The PDK used here is ASAP7 with modified .lib files: the timing, capacitance and power values were changed, while the .lef, .gds and wire RC files are unchanged. All results below are for the modified .lib, and differ from what the original PDK gives.

[config.mk]
export PLATFORM = asap7
export DESIGN_NAME = instruction_fetch_unit
export DESIGN_NICKNAME = d
export VERILOG_FILES = /design/src/rtl/instruction_fetch_unit.sv
export SDC_FILE = /design/constraint.sdc
export NUM_CORES = 1
export LEC_CHECK = 0
export BUFFER_PORTS_ARGS = -buffer_cell BUFx2_ASAP7_75t_R
export CAP_MARGIN = 20
export CORE_ASPECT_RATIO = 1.25
export CORE_UTILIZATION = 43
export CORNER = TC
export DETAILED_ROUTE_END_ITERATION = 10
export PLACE_DENSITY_LB_ADDON = 0.12
export SETUP_SLACK_MARGIN = 10.0
export SYNTH_ARGS = -nofsm -noshare
export SYNTH_HDL_FRONTEND = slang
export SYNTH_SLANG_ARGS = --single-unit
export TC_NLDM_LIB_FILES = /design/modified/asap7sc7p5t_AO_RVT_TT_nldm_211120.lib /design/modified/asap7sc7p5t_INVBUF_RVT_TT_nldm_220122.lib /design/modified/asap7sc7p5t_OA_RVT_TT_nldm_211120.lib /design/modified/asap7sc7p5t_SIMPLE_RVT_TT_nldm_211120.lib /design/modified/asap7sc7p5t_SEQ_RVT_TT_nldm_220123.lib
export TNS_END_PERCENT = 10
[constraint.sdc]
# times in ps, capacitances in fF
create_clock -name clk -period 333 [get_ports clk]
set_input_delay 66.6 -clock clk [delete_from_list [all_inputs] [get_ports clk]]
set_output_delay 66.6 -clock clk [all_outputs]
set_load 2 [all_outputs]
[src/rtl/instruction_fetch_unit.sv]
// instruction_fetch_unit: single-issue fetch stage with a one-entry hold buffer and redirect support
module instruction_fetch_unit #(
  parameter int N = 32,
  parameter logic [N-1:0] RESET_PC = '0,
  parameter logic [N-1:0] NOP_INSTR = N'(32'h00000013)
) (
  input  logic         clk,
  input  logic         reset,
  input  logic         stall,
  input  logic         branch_taken,
  input  logic [N-1:0] branch_target,
  output logic         imem_req,
  output logic [N-1:0] imem_addr,
  input  logic         imem_ready,
  input  logic [N-1:0] imem_rdata,
  output logic [N-1:0] pc_out,
  output logic [N-1:0] instruction_out,
  output logic [N-1:0] pc_plus4_out,
  output logic         valid_out
);
  typedef enum logic {FETCH = 1'b0, HOLD = 1'b1} state_t;
  localparam logic [N-1:0] FOUR = N'(4);
  state_t r_state, w_state_nx;
  logic [N-1:0] r_pc, w_pc_nx, r_hold_pc, w_hold_pc_nx, r_hold_instr, w_hold_instr_nx;
  logic [N-1:0] r_pc_out, w_pc_out_nx, r_instr, w_instr_nx, r_pc4, w_pc4_nx;
  logic r_valid, w_valid_nx;
  logic [N-1:0] w_pc_plus4, w_hold_plus4;
  assign w_pc_plus4 = r_pc + FOUR;
  assign w_hold_plus4 = r_hold_pc + FOUR;
  assign imem_req = (r_state == FETCH) && !reset;
  assign imem_addr = r_pc;
  assign pc_out = r_pc_out;
  assign instruction_out = r_instr;
  assign pc_plus4_out = r_pc4;
  assign valid_out = r_valid;
  always_comb begin
    w_state_nx = r_state;
    w_pc_nx = r_pc;
    w_hold_pc_nx = r_hold_pc;
    w_hold_instr_nx = r_hold_instr;
    w_pc_out_nx = r_pc_out;
    w_instr_nx = r_instr;
    w_pc4_nx = r_pc4;
    w_valid_nx = r_valid;
    if (branch_taken) begin
      w_pc_nx = {branch_target[N-1:2], 2'b00};
      w_state_nx = FETCH;
      w_hold_pc_nx = '0;
      w_hold_instr_nx = '0;
      w_pc_out_nx = '0;
      w_instr_nx = NOP_INSTR;
      w_pc4_nx = '0;
      w_valid_nx = 1'b0;
    end else if (r_state == FETCH) begin
      if (imem_ready && !stall) begin
        w_pc_out_nx = r_pc;
        w_instr_nx = imem_rdata;
        w_pc4_nx = w_pc_plus4;
        w_valid_nx = 1'b1;
        w_pc_nx = w_pc_plus4;
      end else if (imem_ready) begin
        // downstream busy: park the completed fetch so it is not lost
        w_hold_pc_nx = r_pc;
        w_hold_instr_nx = imem_rdata;
        w_pc_nx = w_pc_plus4;
        w_state_nx = HOLD;
      end else if (!stall) begin
        w_pc_out_nx = '0;
        w_instr_nx = NOP_INSTR;
        w_pc4_nx = '0;
        w_valid_nx = 1'b0;
      end
    end else if (!stall) begin
      w_pc_out_nx = r_hold_pc;
      w_instr_nx = r_hold_instr;
      w_pc4_nx = w_hold_plus4;
      w_valid_nx = 1'b1;
      w_state_nx = FETCH;
    end
  end
  always_ff @(posedge clk) begin
    if (reset) begin
      r_state <= FETCH;
      r_pc <= RESET_PC;
      r_hold_pc <= '0;
      r_hold_instr <= '0;
      r_pc_out <= '0;
      r_instr <= NOP_INSTR;
      r_pc4 <= '0;
      r_valid <= 1'b0;
    end else begin
      r_state <= w_state_nx;
      r_pc <= w_pc_nx;
      r_hold_pc <= w_hold_pc_nx;
      r_hold_instr <= w_hold_instr_nx;
      r_pc_out <= w_pc_out_nx;
      r_instr <= w_instr_nx;
      r_pc4 <= w_pc4_nx;
      r_valid <= w_valid_nx;
    end
  end
endmodule

[asap7_excerpts/config.mk]
# From asap7/config.mk (excerpt)
# The design's config.mk overrides what is set with ?=.
export DONT_USE_CELLS          = *x1p*_ASAP7* *xp*_ASAP7*
export DONT_USE_CELLS          += SDF* ICG*
export MIN_ROUTING_LAYER       ?= M2
export MIN_CLK_ROUTING_LAYER   ?= M4
export MAX_ROUTING_LAYER       ?= M7
[asap7_excerpts/tech.lef]
# From asap7/lef/asap7_tech_1x_201209.lef (excerpt)
LAYER M2
  TYPE ROUTING ;
  DIRECTION HORIZONTAL ;
  WIDTH 0.018 ;
  PITCH 0.045 0.036 ;
END M2
LAYER M3
  TYPE ROUTING ;
  DIRECTION VERTICAL ;
  PITCH 0.036 ;
  WIDTH 0.018 ;
END M3
LAYER M4
  TYPE ROUTING ;
  DIRECTION HORIZONTAL ;
  PITCH 0.048 ;
  WIDTH 0.024 ;
END M4
LAYER M5
  TYPE ROUTING ;
  DIRECTION VERTICAL ;
  PITCH 0.048 ;
  WIDTH 0.024 ;
END M5
LAYER M6
  TYPE ROUTING ;
  DIRECTION HORIZONTAL ;
  PITCH 0.064 ;
  WIDTH 0.032 ;
END M6
LAYER M7
  TYPE ROUTING ;
  DIRECTION VERTICAL ;
  PITCH 0.064 ;
  WIDTH 0.032 ;
  TYPE ROUTING ;
  DIRECTION VERTICAL ;
END M7
# From asap7/lef/asap7sc7p5t_28_R_1x_220121a.lef (excerpt)
SITE asap7sc7p5t
  CLASS CORE ;
  SIZE 0.054 BY 0.270 ;
END asap7sc7p5t
[asap7_excerpts/setRC.tcl]
# From asap7/setRC.tcl (excerpt)
# Resistance in kohm and capacitance in fF, per um of wire. Final timing uses extracted values instead.
set_layer_rc -layer M2 -resistance 4.62311E-02 -capacitance 1.84542E-01
set_layer_rc -layer M3 -resistance 3.63251E-02 -capacitance 1.53955E-01
set_layer_rc -layer M4 -resistance 2.03083E-02 -capacitance 1.89434E-01
set_layer_rc -layer M5 -resistance 1.93005E-02 -capacitance 1.71593E-01
set_layer_rc -layer M6 -resistance 1.18619E-02 -capacitance 1.76146E-01
set_layer_rc -layer M7 -resistance 1.25311E-02 -capacitance 1.47030E-01
set_wire_rc -signal -resistance 3.23151E-02 -capacitance 1.73323E-01
set_wire_rc -clock -resistance 5.13971E-02 -capacitance 1.44549E-01
[asap7_excerpts/modified/cells.lib]
/* modified .lib (not the original values) */
/* Excerpt of the modified library that the flow read. Cells: for some kinds of gate, the type with
   the most total area after synthesis of run 1. Some cells of the worst setup path after synthesis
   of run 1 are included. Delay tables are given for some arcs of that path, cut to the rows and
   columns near its slews and loads. Of an arc's conditions, only those that set its delay on the
   path are kept. The other tables are samples, cut to their first index points. Units and nominal
   conditions, the same in each file, are given once. Other cells, attributes and tables are
   omitted. */
/* /design/modified/asap7sc7p5t_AO_RVT_TT_nldm_211120.lib (modified) */
library (asap7sc7p5t_AO_RVT_TT_nldm_211120) {
  delay_model : table_lookup;
  capacitive_load_unit (1,ff);
  leakage_power_unit : "1pW";
  time_unit : "1ps";
  voltage_unit : "1V";
  input_threshold_pct_fall : 50;
  input_threshold_pct_rise : 50;
  nom_voltage : 0.7;
  output_threshold_pct_fall : 50;
  output_threshold_pct_rise : 50;
  slew_lower_threshold_pct_fall : 10;
  slew_lower_threshold_pct_rise : 10;
  slew_upper_threshold_pct_fall : 90;
  slew_upper_threshold_pct_rise : 90;
  lu_table_template (delay_template_7x7_x1) {
    variable_1 : input_net_transition;
    variable_2 : total_output_net_capacitance;
  }
  cell (AO21x1_ASAP7_75t_R) {
    area : 0.08748;
    leakage_power () {
      value : 132.253;
    }
    pin (Y) {
      direction : output;
      function : "(A1 * A2) + (B)";
    }
    pin (A1) {
      direction : input;
      capacitance : 0.567145;
      rise_capacitance : 0.567145;
      fall_capacitance : 0.558429;
    }
    pin (A2) {
      direction : input;
      capacitance : 0.58142;
      rise_capacitance : 0.58142;
      fall_capacitance : 0.581002;
    }
    pin (B) {
      direction : input;
      capacitance : 0.582152;
      rise_capacitance : 0.5758;
      fall_capacitance : 0.582152;
    }
  }
  cell (AO221x1_ASAP7_75t_R) {
    area : 0.1458;
    pin (Y) {
      direction : output;
      function : "(A1 * A2) + (B1 * B2) + (C)";
      timing () {
        related_pin : "A2";
        timing_sense : positive_unate;
        timing_type : combinational;
        when : "(A1 * !B1 * !B2 * !C)";
        cell_rise (delay_template_7x7_x1) {
          index_1 ("5, 10, 20");
          index_2 ("0.72, 1.44");
          values ( \
            "18.522, 21.1314", \
            "19.3577, 21.9807", \
            "20.9636, 23.5901" \
          );
        }
      }
    }
    pin (A1) {
      direction : input;
      capacitance : 0.481348;
      rise_capacitance : 0.474219;
      fall_capacitance : 0.481348;
    }
    pin (A2) {
      direction : input;
      capacitance : 0.446358;
      rise_capacitance : 0.4441;
      fall_capacitance : 0.446358;
    }
    pin (B1) {
      direction : input;
      capacitance : 0.528193;
      rise_capacitance : 0.527998;
      fall_capacitance : 0.528193;
    }
    pin (B2) {
      direction : input;
      capacitance : 0.494653;
      rise_capacitance : 0.494653;
      fall_capacitance : 0.488993;
    }
    pin (C) {
      direction : input;
      capacitance : 0.491291;
      rise_capacitance : 0.484757;
      fall_capacitance : 0.491291;
    }
  }
}
/* /design/modified/asap7sc7p5t_INVBUF_RVT_TT_nldm_220122.lib (modified) */
library (asap7sc7p5t_INVBUF_RVT_TT_nldm_211120) {
  lu_table_template (delay_template_7x7_x1) {
    variable_1 : input_net_transition;
    variable_2 : total_output_net_capacitance;
  }
  cell (BUFx2_ASAP7_75t_R) {
    area : 0.0729;
    leakage_power () {
      value : 193.725;
    }
    pin (Y) {
      direction : output;
      function : "A";
      timing () {
        related_pin : "A";
        timing_sense : positive_unate;
        timing_type : combinational;
        cell_fall (delay_template_7x7_x1) {
          index_1 ("5, 10, 20");
          index_2 ("5.76, 11.52");
          values ( \
            "25.4415, 34.6358", \
            "27.0637, 36.2585", \
            "30.4147, 39.7064" \
          );
        }
      }
    }
    pin (A) {
      direction : input;
      capacitance : 0.780047;
      rise_capacitance : 0.780047;
      fall_capacitance : 0.779976;
    }
  }
  cell (INVx1_ASAP7_75t_R) {
    area : 0.04374;
    leakage_power () {
      value : 89.0163;
    }
    pin (Y) {
      direction : output;
      function : "!A";
      timing () {
        related_pin : "A";
        timing_sense : negative_unate;
        timing_type : combinational;
        cell_rise (delay_template_7x7_x1) {
          index_1 ("5, 10");
          index_2 ("0.72, 1.44");
          values ( \
            "4.76593, 6.79046", \
            "6.00256, 8.01497" \
          );
        }
      }
    }
    pin (A) {
      direction : input;
      capacitance : 0.613729;
      rise_capacitance : 0.613729;
      fall_capacitance : 0.613451;
    }
  }
}
/* /design/modified/asap7sc7p5t_OA_RVT_TT_nldm_211120.lib (modified) */
library (asap7sc7p5t_OA_RVT_TT_nldm_211120) {
  lu_table_template (delay_template_7x7_x1) {
    variable_1 : input_net_transition;
    variable_2 : total_output_net_capacitance;
  }
  power_lut_template (power_template_7x7_x1) {
    variable_1 : input_transition_time;
    variable_2 : total_output_net_capacitance;
  }
  cell (OA211x2_ASAP7_75t_R) {
    area : 0.11664;
    leakage_power () {
      value : 324.814;
    }
    pin (Y) {
      direction : output;
      function : "(A1 * B * C) + (A2 * B * C)";
      timing () {
        related_pin : "C";
        timing_sense : positive_unate;
        timing_type : combinational;
        when : "(A1 * !A2 * B)";
        cell_rise (delay_template_7x7_x1) {
          index_1 ("5, 10");
          index_2 ("1.44, 2.88");
          values ( \
            "19.0706, 21.9717", \
            "19.8088, 22.7163" \
          );
        }
      }
      internal_power () {
        related_pin : "C";
        when : "(!A1 * A2 * B)";
        rise_power (power_template_7x7_x1) {
          index_1 ("5, 10, 20");
          index_2 ("1.44, 2.88");
          values ( \
            "0.253607, 0.261937", \
            "0.250951, 0.259469", \
            "0.249059, 0.256923" \
          );
        }
      }
    }
    pin (A1) {
      direction : input;
      capacitance : 0.566187;
      rise_capacitance : 0.560423;
      fall_capacitance : 0.566187;
    }
    pin (A2) {
      direction : input;
      capacitance : 0.599613;
      rise_capacitance : 0.599315;
      fall_capacitance : 0.599613;
    }
    pin (B) {
      direction : input;
      capacitance : 0.456822;
      rise_capacitance : 0.456822;
      fall_capacitance : 0.449557;
    }
    pin (C) {
      direction : input;
      capacitance : 0.469167;
      rise_capacitance : 0.469167;
      fall_capacitance : 0.459193;
    }
  }
}
/* /design/modified/asap7sc7p5t_SIMPLE_RVT_TT_nldm_211120.lib (modified) */
library (asap7sc7p5t_SIMPLE_RVT_TT_nldm_211120) {
  lu_table_template (delay_template_7x7_x1) {
    variable_1 : input_net_transition;
    variable_2 : total_output_net_capacitance;
  }
  power_lut_template (power_template_7x7_x1) {
    variable_1 : input_transition_time;
    variable_2 : total_output_net_capacitance;
  }
  cell (AND3x1_ASAP7_75t_R) {
    area : 0.08748;
    leakage_power () {
      value : 114.866;
    }
    pin (Y) {
      direction : output;
      function : "(A * B * C)";
      timing () {
        related_pin : "A";
        timing_sense : positive_unate;
        timing_type : combinational;
        cell_rise (delay_template_7x7_x1) {
          index_1 ("5, 10, 20");
          index_2 ("0.72, 1.44, 2.88");
          values ( \
            "19.4938, 22.8602, 28.6172", \
            "20.6471, 24.0555, 29.7465", \
            "23.1979, 26.5084, 32.2554" \
          );
        }
      }
    }
    pin (A) {
      direction : input;
      capacitance : 0.748989;
      rise_capacitance : 0.74816;
      fall_capacitance : 0.748989;
    }
    pin (B) {
      direction : input;
      capacitance : 0.702329;
      rise_capacitance : 0.702329;
      fall_capacitance : 0.687198;
    }
    pin (C) {
      direction : input;
      capacitance : 0.701408;
      rise_capacitance : 0.701408;
      fall_capacitance : 0.684882;
    }
  }
  cell (NAND2x1_ASAP7_75t_R) {
    area : 0.08748;
    leakage_power () {
      value : 116.781;
    }
    pin (Y) {
      direction : output;
      function : "(!A) + (!B)";
      timing () {
        related_pin : "A";
        timing_sense : negative_unate;
        timing_type : combinational;
        cell_rise (delay_template_7x7_x1) {
          index_1 ("5, 10");
          index_2 ("0.72, 1.44");
          values ( \
            "6.74512, 8.67185", \
            "7.86013, 9.8501" \
          );
        }
      }
    }
    pin (A) {
      direction : input;
      capacitance : 1.47537;
      rise_capacitance : 1.47537;
      fall_capacitance : 1.42142;
    }
    pin (B) {
      direction : input;
      capacitance : 1.47559;
      rise_capacitance : 1.47338;
      fall_capacitance : 1.47559;
    }
  }
  cell (NOR2x1_ASAP7_75t_R) {
    area : 0.08748;
    leakage_power () {
      value : 118.17;
    }
    pin (Y) {
      direction : output;
      function : "(!A * !B)";
      timing () {
        related_pin : "A";
        timing_sense : negative_unate;
        timing_type : combinational;
        cell_rise (delay_template_7x7_x1) {
          index_1 ("5, 10, 20");
          index_2 ("0.72, 1.44");
          values ( \
            "7.88173, 10.2644", \
            "9.15863, 11.5601", \
            "11.186, 13.8582" \
          );
        }
      }
    }
    pin (A) {
      direction : input;
      capacitance : 1.27173;
      rise_capacitance : 1.22395;
      fall_capacitance : 1.27173;
    }
    pin (B) {
      direction : input;
      capacitance : 1.29182;
      rise_capacitance : 1.29182;
      fall_capacitance : 1.28868;
    }
  }
  cell (OR3x1_ASAP7_75t_R) {
    area : 0.08748;
    leakage_power () {
      value : 195.597;
    }
    pin (Y) {
      direction : output;
      function : "(A) + (B) + (C)";
      internal_power () {
        related_pin : "C";
        rise_power (power_template_7x7_x1) {
          index_1 ("5, 10, 20");
          index_2 ("0.72, 1.44, 2.88");
          values ( \
            "0.106258, 0.110704, 0.11454", \
            "0.10234, 0.106704, 0.111235", \
            "0.0982627, 0.101674, 0.105403" \
          );
        }
      }
    }
    pin (A) {
      direction : input;
      capacitance : 0.804452;
      rise_capacitance : 0.804452;
      fall_capacitance : 0.8016;
    }
    pin (B) {
      direction : input;
      capacitance : 0.752164;
      rise_capacitance : 0.73677;
      fall_capacitance : 0.752164;
    }
    pin (C) {
      direction : input;
      capacitance : 0.752553;
      rise_capacitance : 0.735723;
      fall_capacitance : 0.752553;
    }
  }
  cell (OR4x1_ASAP7_75t_R) {
    area : 0.10206;
    pin (Y) {
      direction : output;
      function : "(A) + (B) + (C) + (D)";
      timing () {
        related_pin : "B";
        timing_sense : positive_unate;
        timing_type : combinational;
        cell_fall (delay_template_7x7_x1) {
          index_1 ("40, 80");
          index_2 ("0.72, 1.44");
          values ( \
            "43.0204, 47.1557", \
            "50.3777, 54.7349" \
          );
        }
      }
    }
    pin (A) {
      direction : input;
      capacitance : 0.810798;
      rise_capacitance : 0.810798;
      fall_capacitance : 0.805797;
    }
    pin (B) {
      direction : input;
      capacitance : 0.750523;
      rise_capacitance : 0.735861;
      fall_capacitance : 0.750523;
    }
    pin (C) {
      direction : input;
      capacitance : 0.744977;
      rise_capacitance : 0.730359;
      fall_capacitance : 0.744977;
    }
    pin (D) {
      direction : input;
      capacitance : 0.771436;
      rise_capacitance : 0.754517;
      fall_capacitance : 0.771436;
    }
  }
  cell (TIELOx1_ASAP7_75t_R) {
    area : 0.04374;
    leakage_power () {
      value : 3.17873;
    }
    pin (L) {
      direction : output;
      function : "0";
    }
  }
  cell (XNOR2x2_ASAP7_75t_R) {
    area : 0.16038;
    leakage_power () {
      value : 262.556;
    }
    pin (Y) {
      direction : output;
      function : "(A * B) + (!A * !B)";
    }
    pin (A) {
      direction : input;
      capacitance : 1.29363;
      rise_capacitance : 1.28796;
      fall_capacitance : 1.29363;
    }
    pin (B) {
      direction : input;
      capacitance : 1.25066;
      rise_capacitance : 1.25066;
      fall_capacitance : 1.11157;
    }
  }
  cell (XOR2x2_ASAP7_75t_R) {
    area : 0.16038;
    pin (Y) {
      direction : output;
      function : "(A * !B) + (!A * B)";
      timing () {
        related_pin : "B";
        timing_sense : negative_unate;
        timing_type : combinational;
        when : "A";
        cell_rise (delay_template_7x7_x1) {
          index_1 ("20, 40");
          index_2 ("1.44, 2.88");
          values ( \
            "33.9655, 37.3766", \
            "39.2541, 42.7244" \
          );
        }
      }
    }
    pin (A) {
      direction : input;
      capacitance : 1.22471;
      rise_capacitance : 1.11607;
      fall_capacitance : 1.22471;
    }
    pin (B) {
      direction : input;
      capacitance : 1.2928;
      rise_capacitance : 1.2928;
      fall_capacitance : 1.28257;
    }
  }
}
/* /design/modified/asap7sc7p5t_SEQ_RVT_TT_nldm_220123.lib (modified) */
library (asap7sc7p5t_SEQ_RVT_TT_nldm_220123) {
  lu_table_template (delay_template_7x7) {
    variable_1 : input_net_transition;
    variable_2 : total_output_net_capacitance;
  }
  power_lut_template (passive_power_template_7x1) {
    variable_1 : input_transition_time;
  }
  cell (DFFHQNx1_ASAP7_75t_R) {
    area : 0.2916;
    leakage_power () {
      value : 255.008;
    }
    pin (QN) {
      direction : output;
      function : "IQN";
      timing () {
        related_pin : "CLK";
        timing_sense : non_unate;
        timing_type : rising_edge;
        cell_fall (delay_template_7x7) {
          index_1 ("5, 10");
          index_2 ("5.76, 11.52, 23.04");
          values ( \
            "77.0809, 99.363, 140.567", \
            "78.9586, 101.235, 142.458" \
          );
        }
      }
    }
    pin (CLK) {
      direction : input;
      capacitance : 0.536452;
      rise_capacitance : 0.536148;
      fall_capacitance : 0.536452;
      internal_power () {
        when : "(!D * !QN)";
        fall_power (passive_power_template_7x1) {
          index_1 ("5, 10, 20");
          values ( \
            "0.998476, 0.992505, 0.98224" \
          );
        }
      }
    }
    pin (D) {
      direction : input;
      capacitance : 0.631469;
      rise_capacitance : 0.631469;
      fall_capacitance : 0.627948;
    }
    ff (IQN,IQNN) {
      clocked_on : "CLK";
      next_state : "!D";
    }
  }
}
(results with the modified .lib)
# == Yosys cells after proc, flatten, opt, wreduce, memory -nomap -nowiden ==
# Index checks and enable logic that the tools add are counted.
# totals
memories,0
inputBits,69
ramBits,0
romBits,0
latchBits,0
register_bits,194
word_cells,54
# classes
reduce_logical,11
eq_ne,4
n_lt_le_gt_ge,0
bitwise,2
addsub,2
mux,26
n_div,0
mul,0
n_shift,0
# op_table
operator,count
$mux W32,17
$add A32 B3 Y32 const B,2
$mux W1,9
$ne A3 B1 Y1 const B,2
$reduce_and A3 Y1,2
$ne A2 B2 Y1 const B,2
$reduce_and A2 Y1,2
$reduce_bool A3 Y1,1
$logic_and A1 B1 Y1,2
$logic_not A1 Y1,2
$not A1 Y1,2
$reduce_bool A2 Y1,1
$reduce_or A2 Y1,1

# == Logic depth before layout (Yosys ltp) ==
# Gate-level depths: netlist of run 1.
# logic_depth
ltp_word,5
mapped_depth,8
depth_no_buf,5

# == Least setup slack after synthesis of run 1 ==
# No wires, ideal clock.
# synth_path
kind,reg-to-reg
startpoint,register r_hold_pc[7]
endpoint,register r_pc4[15] (netlist: pc_plus4_out[15])
required_ps,315.7
n_path_buf,1
setup_slack_ps,6.9
setup_ps,17.3
stages_incl_launch_ff,7
synth_period_minus_slack_ps,326.1
arrival_ps,308.8
path_cell_list,DFFHQNx1 -> OR5x1 -> OR4x1 -> BUFx2 -> XOR2x2 -> AO221x1 -> OA211x2
# synth_between
elab_chain_cells,3
# synth_lines
element,line_no,text
start: declaration,24,"logic [N-1:0] r_pc, w_pc_nx, r_hold_pc, w_hold_pc_nx, r_hold_instr, w_hold_instr_nx;"
start signal: assignment,94,r_hold_pc <= w_hold_pc_nx;
$add A32 B3 Y32,29,assign w_hold_plus4 = r_hold_pc + FOUR;
$mux W32,73,end else if (!stall) begin
$mux W32,54,end else if (r_state == FETCH) begin
end signal: assignment,98,r_pc4 <= w_pc4_nx;
end: declaration,25,"logic [N-1:0] r_pc_out, w_pc_out_nx, r_instr, w_instr_nx, r_pc4, w_pc4_nx;"
# No other way between the ends. The select of a mux whose other input is x is not followed.
# A chain may end at the register's enable or synchronous reset.

# == Worst setup path after layout of run 1 ==
# layout_path
startpoint,register r_state
endpoint,register r_pc4[2] (netlist: pc_plus4_out[2])
# layout_between
elab_chain_cells,2
# layout_lines
element,line_no,text
start: declaration,23,"state_t r_state, w_state_nx;"
start signal: assignment,92,r_state <= w_state_nx;
$ne A3 B1 Y1 (no line) or $ne A2 B2 Y1 (tied branches),n/a,
$reduce_and A3 Y1 (no line),n/a,
# Several ways; a longest one is shown, not always the timed one.

# == The excerpt's cells in the synthesized netlist of run 1 ==
# synth_cell_usage
cell,count,area_um2
DFFHQNx1,186,54.238
OA211x2,143,16.680
OR3x1,93,8.136
NAND2x1,90,7.873
BUFx2,101,7.363
NOR2x1,73,6.386
AND3x1,71,6.211
INVx1,131,5.730
OR4x1,31,3.164
XNOR2x2,18,2.887
AO21x1,29,2.537
AO221x1,10,1.458
XOR2x2,9,1.443
TIELOx1,1,0.044
other types (26),171,20.543
total,1157,144.692

# == Slew, load and delay along the worst setup path after synthesis of run 1 ==
# No wires, ideal clock.
# synth_path_start
kind,reg-to-reg
launch_clock_arrival_ps,0.0
# synth_path_arcs
cell,arc,edges,in_slew_ps,fanout,load_cap_fF,cell_delay_ps,out_arrival_ps
DFFHQNx1,CLK->QN,rise->fall,0.0,6,6.59,78.4,78.4
OR5x1,C->Y,fall->fall,63.0,7,5.77,79.2,157.7
OR4x1,B->Y,fall->fall,51.7,1,0.78,45.5,203.2
BUFx2,A->Y,fall->fall,15.4,8,9.26,34.5,237.7
XOR2x2,B->Y,fall->rise,33.3,1,0.44,35.1,272.8
AO221x1,A2->Y,rise->rise,8.1,1,0.47,18.1,290.9
OA211x2,C->Y,rise->rise,8.3,1,0.63,17.9,308.8
# synth_capture
arrival_ps,308.8
required_ps,315.7
setup_slack_ps,6.9

(results with the modified .lib)
==> results of run 1 <==
==> per-layer routing <==
layer	global-route usage (%)	wire length [µm]	up-vias
M1	-	-	4539
M2	25.04	1486	6303
M3	21.10	1776	694
M4	3.153	350	115
M5	2.615	105	0
M6	0	0	0
M7	0	0	-
==> worst max-delay path, stage by stage (launching register included) <==
cell      delay, ps
DFFHQNx3         90
BUFx3            31
BUFx3            32
INVx1            62
BUFx3            44
AO221x1          25
OA211x2          18
==> layout by cell type, fill, tap and decap left out, drive strengths merged, types with 4 or more instances in the layout <==
master  instances
AO21           29
AO22            8
AND2           19
NOR3            4
DFFHQN        186
AOI21           8
TIELO           6
BUF           361
AO32           14
OR5             7
OR4            31
OAI21          28
XOR2            9
INV           143
OA21           31
XNOR2          20
NAND2          90
OA211         143
NOR2           73
AO221          10
OA31            4
OR3            95
OR2            13
AND3           71
==> how the worst min path moves through the flow <==
stage / startpoint / endpoint / slack [ps]
finish: branch_target[8] / imem_addr[8] / 6
global route: branch_target[8] / imem_addr[8] / 0.6
CTS: reset / imem_addr[5] / 1
detailed placement: pc_plus4_out[28] / pc_plus4_out[28] / 62
global placement: pc_plus4_out[28] / pc_plus4_out[28] / 62
floorplan: pc_plus4_out[28] / pc_plus4_out[28] / 55
==> per-stage QoR <==
step                instance area (µm²)  hold WS, ps  power [mW]
CTS                               172.9        1.444       2.079
global placement                  162.6        62.21       1.548
floorplan                         144.9        55.39       1.481
detailed placement                162.6        62.23       1.549
global route                      173.5       0.5730       2.110
finish                            173.5        6.059       2.072
==> cells by family after synthesis <==
family / synth area share (%)
xor+xnor: 3.235
simple gates: 25.34
compound gates: 24.13
buf+inv: 9.774
other cells: 0.03023
flops: 37.48
==> state kept, by name, indices dropped and copies added, names as in the netlist <==
name	count
pc_plus4_out	30
imem_addr	30
r_hold_pc	30
instruction_out	32
r_hold_instr	32
pc_out	30
valid_out	1
r_state	1
==> final cells by class <==
cell class              instances  share of cell area (%)
inverters                     131                   3.311
repair buffers                343                   15.84
flip-flops and latches        186                   31.28
clock buffers                  18                   2.126
well taps                     150                   2.521
clock inverters                13                  0.7312
multi-input cells             729                   44.04
tie cells                       6                  0.1513
==> power breakdown <==
| group | total (mW) | internal, mW | switching, mW |
|---|---|---|---|
| registers | 1.22 | 1.20 | 0.0192 |
| logic | 0.303 | 0.150 | 0.153 |
| clock network | 0.548 | 0.256 | 0.292 |
| total | 2.07 | 1.61 | 0.463 |
==> timing repair <==
| action | CTS | global route |
|---|---|---|
| gates resized for setup | 4 | 5 |
| endpoints found under the setup margin | 1 | 58 |
| setup buffers | 4 | 0 |
| cloned | 2 | 0 |
| hold buffers | 61 | 5 |
| pin swaps | 0 | 0 |
| endpoints found under the hold margin | 58 | 5 |
==> reports/summary.txt, run 1 <==
Status = finished clean
Cell Pwr Density = 11940 mW/mm²
Ports = 199
TNS Setup = 0 ps
CTS tree = done
Clock sinks = 186
Pin count of the biggest net entering global routing = 72
Tcrit/Tclk final = 97.83%
Gp weighted congestion = 0.5740
Peak supply drop = 5.130 mV
Least-Margin Pin Slew = 175.5 ps
Routed WL = 3719 µm
Critical Path RT = 414 ps
Largest cells by area after synthesis = DFFHQNx1 37%, OA211x2 12%, OR3x1 5.6%, NAND2x1 5.4%, BUFx2 5.1%
Predominant post-synthesis flop cell = DFFHQNx1
Crit start category = register
Hpwl dp = 2642 µm
Hold Fails Final Rpt = 0
Fillers = 1749
Synthesized instance count = 1157
Overall global routing resource usage = 10.64%
Die Span X = 18.41 µm
1st-pass router iterations = 5
Max Cap Viol = 0
PortBufs = 190
Worst setup EP type = register
Vias per cell = 7.393
R2r worst-path depth = 6
CP arrival = 406 ps
Critical Path End = pc_plus4_out[2]
FF/Latch Area = 54.27 µm²
Initial core utilization = 43.67%
Post-synth top area share = 37.48%
CORE AREA = 331.3 µm²
Unrepaired setup endpoints after global routing = yes
Placement Setup Slack = 21.35 ps
Vias in the first global route = 10320
Most frequent cell after synthesis = DFFHQNx1
Clk_skew = 7.348 ps
Area Growth Syn to Fin = 19.90%
Ys async rst share = 0%
Library cells used by synthesis = 40
Rows = 75
CTS HTree Levels = 4
Initial DRC Count = 365
Final net count = 1483
Max FO, Critical Path = 17
Yosys warnings = 1
Grt total ovfl = 0
Tightest Hold Check Type = in2reg
Slew headroom = 45.17%
Fin worst setup slack = 7.217 ps
Inserted Diodes = 0
Worst-Skew Late Latency = 97 ps
Mean Syn Cell Area = 0.1251 µm²
Max Transition Viols Final = 0
Final Critical Period = 325.8 ps
Routed WL per cell = 2.360 µm
Fin util = 52.36%
Worst-case clock buffer depth = 2
Reg2reg start = r_state
CP Class = reg2reg
Post-synth top cells = 186 x DFFHQNx1, 143 x OA211x2, 131 x INVx1
TritonCTS Buffers = 17
Leading area contributor after synthesis = DFFHQNx1
CP startpoint = r_state
Worst-path clk slew = 19 ps
Sequential fraction of the synthesis area = 37.48%
Vias = 11650
R2R Path End = pc_plus4_out[2]
Post-route DRC violation count = 0
Synthesized cell area = 144.7 µm²
Die area = 414.3 µm²
Hold path depth = 3
Root Driver = BUFx4
Global-route wire length before repair = 5621 µm
Highest Clock Rate = 3.070 GHz
Final setup viols = 0
Post-route ant nets = 0
Non-Filler Instances = 1576
Die height = 22.51 µm
LEAKAGE = 232.1 nW
Share of layout cells above drive strength 1 = 44.25%
Yosys reg bits = 186
R2r setup slk = 7 ps
Multi-input logic area = 76.40 µm²
Placed cells = 1473
(Power assumes the default switching activity.)
==> run 2: changes to the inputs <==
Settings changed: CORE_ASPECT_RATIO 1.25 to unset, GPL_TIMING_DRIVEN set to 0, SETUP_SLACK_MARGIN 10.0 to unset.
(results with the modified .lib)
==> run 2 against run 1 <==
Net effect: the run now ends with negative setup slack unresolved; critical path type unchanged; sequential share of layout area decreased by 0.33 points; register-to-register slack got worse by 9 ps; design area increased by 1.3%; utilization increased by 0.73 points.
==> reports/summary.txt, run 2 (same netlist as run 1, synthesis figures left out) <==
CP max-delay cell = DFFHQNx2
Least-Margin Pin Slew = 93.73 ps
CP startpoint = r_hold_pc[10]
Fin worst setup slack = -1.887 ps
Final net count = 1527
CORE AREA = 331.2 µm²
CP Class = reg2reg
Most frequent cells in the layout = 353 x BUFx2, 174 x DFFHQNx1, 143 x OA211x2, 132 x INVx1, 92 x OR3x1
Hpwl dp = 3176 µm
Root Driver = BUFx4
GR Util M2 = 28.99%
Slew headroom = 70.71%
Gp weighted congestion = 0.6090
Initial core utilization = 43.69%
Worst setup EP type = register
Tightest Hold Check Type = in2reg
Worst Hold Launch = imem_rdata[14]
Critical Path RT = 416 ps
TNS Setup = -1.887 ps
1st-pass router iterations = 4
Peak supply drop = 4.327 mV
Gr busiest metal = M2
Global-route wire length before repair = 6166 µm
Routed WL per cell = 2.655 µm
Unrepaired setup endpoints after global routing = yes
Post-route ant nets = 0
Pin count of the biggest net entering global routing = 20
Clock sinks = 186
Rows = 67
Initial DRC Count = 386
Max FO, Critical Path = 8
Crit-path cells = OR4x1 -> OR4x1 -> BUFx2 -> XOR2x2 -> AO221x1 -> OA211x2
PortBufs = 188
Die area = 413.8 µm²
Status = finished with violations
CTS HTree Levels = 4
Critical path's top delay family = simple AND/OR/NAND/NOR gates
M4 Use GR = 3.379%
Max Cap Viol = 0
Max Transition Viols Final = 0
CP arrival = 418 ps
Routed WL = 4261 µm
Tot Pwr = 2.154 mW
Vias in the first global route = 10840
Reg2reg start = r_hold_pc[10]
Failing checks = negative setup slack
WP buf/inv = 1
TritonCTS Buffers = 17
Vias per cell = 7.718
Overall global routing resource usage = 12.21%
LEAKAGE = 234.3 nW
Grt total ovfl = 0
Highest Clock Rate = 2.986 GHz
Clk_skew = 8.302 ps
Post-route DRC violation count = 0
Cell Pwr Density = 12250 mW/mm²
Fillers = 1839
Inserted Diodes = 0
Share of layout cells above drive strength 1 = 46.63%
Die Span X = 20.34 µm
Worst-case clock buffer depth = 2
Vias = 12390
Worst-Skew Late Latency = 99 ps
Crit start category = register
Tcrit/Tclk final = 100.6%
Final setup viols = 1
CTS tree = done
Final Critical Period = 334.9 ps
Crit path top cell by count = OR4x1
Die height = 20.34 µm
Worst-path clk slew = 21 ps
Commonest non-fill, non-tap cell in the layout = BUFx2
Area Growth Syn to Fin = 21.50%
M3 Usage GRT = 24.74%
Hold Fails Final Rpt = 0
Slowest stage delay, CP = 90 ps
Ports = 199
[run 2: changes by cell type in the layout (fill, tap and decap cells not counted), moves of 2 or more]
cell,previous run,this run
BUFx2,255,353
BUFx3,74,25
BUFx16f,2,4
DFFHQNx1,185,174
DFFHQNx2,0,12
INVx2,3,1
BUFx6f,9,7
BUFx8,2,0
BUFx5,0,2
[run 2: power by group]
| part | leakage, nW | internal (mW) | switching [mW] |
|---|---|---|---|
| Combinational | 176 | 0.148 | 0.155 |
| Sequential | 46.6 | 1.20 | 0.0250 |
| Clock | 12.0 | 0.316 | 0.308 |
[run 2: final cells by class]
| class | instances | area [µm²] | area share (%) |
|---|---|---|---|
| multi-input cells | 729 | 76.30 | 43.40 |
| flip-flops and latches | 186 | 54.41 | 30.95 |
| repair buffers | 278 | 20.67 | 11.76 |
| plain buffers | 109 | 8.500 | 4.835 |
| inverters | 131 | 5.730 | 3.259 |
| clock buffers | 21 | 4.651 | 2.646 |
| well taps | 134 | 3.907 | 2.223 |
| clock inverters | 11 | 1.371 | 0.7796 |
| tie cells | 6 | 0.2624 | 0.1493 |
[run 2: routing by layer]
metal  share of wire [%]  vias up  wire (µm)
M1                     -     4628          -
M2                    40     6760       1693
M3                    48      883       2033
M4                    10      117        432
M5                   2.4        0        102
M6                     0        0          0
M7                     0        -          0
[run 2: worst register-to-register path: stages (launching register included)]
cell      delay (ps)
DFFHQNx2          90
OR4x1             63
OR4x1             46
BUFx2             36
XOR2x2            40
AO221x1           26
OA211x2           21
[run 2: worst paths after layout]
kind,endpoint,slack [ps],depth (start not counted)
worst max-delay path,pc_plus4_out[15],-2,6
worst min-delay path,r_hold_instr[14],6,3
worst max register to register,pc_plus4_out[15],-2,6
worst min register to register,pc_plus4_out[18],61,2
[run 2: what timing repair did]
| action | 4_1_cts | 5_1_grt |
|---|---|---|
| endpoints found under the hold margin | 57 | 1 |
| setup endpoints to repair | 20 | 14 |
| gates resized for setup | 13 | 7 |
| setup buffers | 11 | 13 |
| hold buffers | 65 | 1 |
| pin swaps | 6 | 7 |
[run 2: stage by stage]
step | utilization (%) | hold slack (ps) | setup slack [ps] | cell area, µm² | std cells
floorplan | - | 55.39 | 6.906 | 144.9 | 1162
global placement | 49.08 | 60.12 | -28.31 | 162.5 | 1484
detailed placement | 49.08 | 60.15 | -29.01 | 162.5 | 1484
CTS | 52.68 | 3.177 | -5.429 | 174.5 | 1591
global route | 53.09 | 1.491 | -2.747 | 175.8 | 1605
finish | 53.09 | 5.611 | -1.887 | 175.8 | 1605
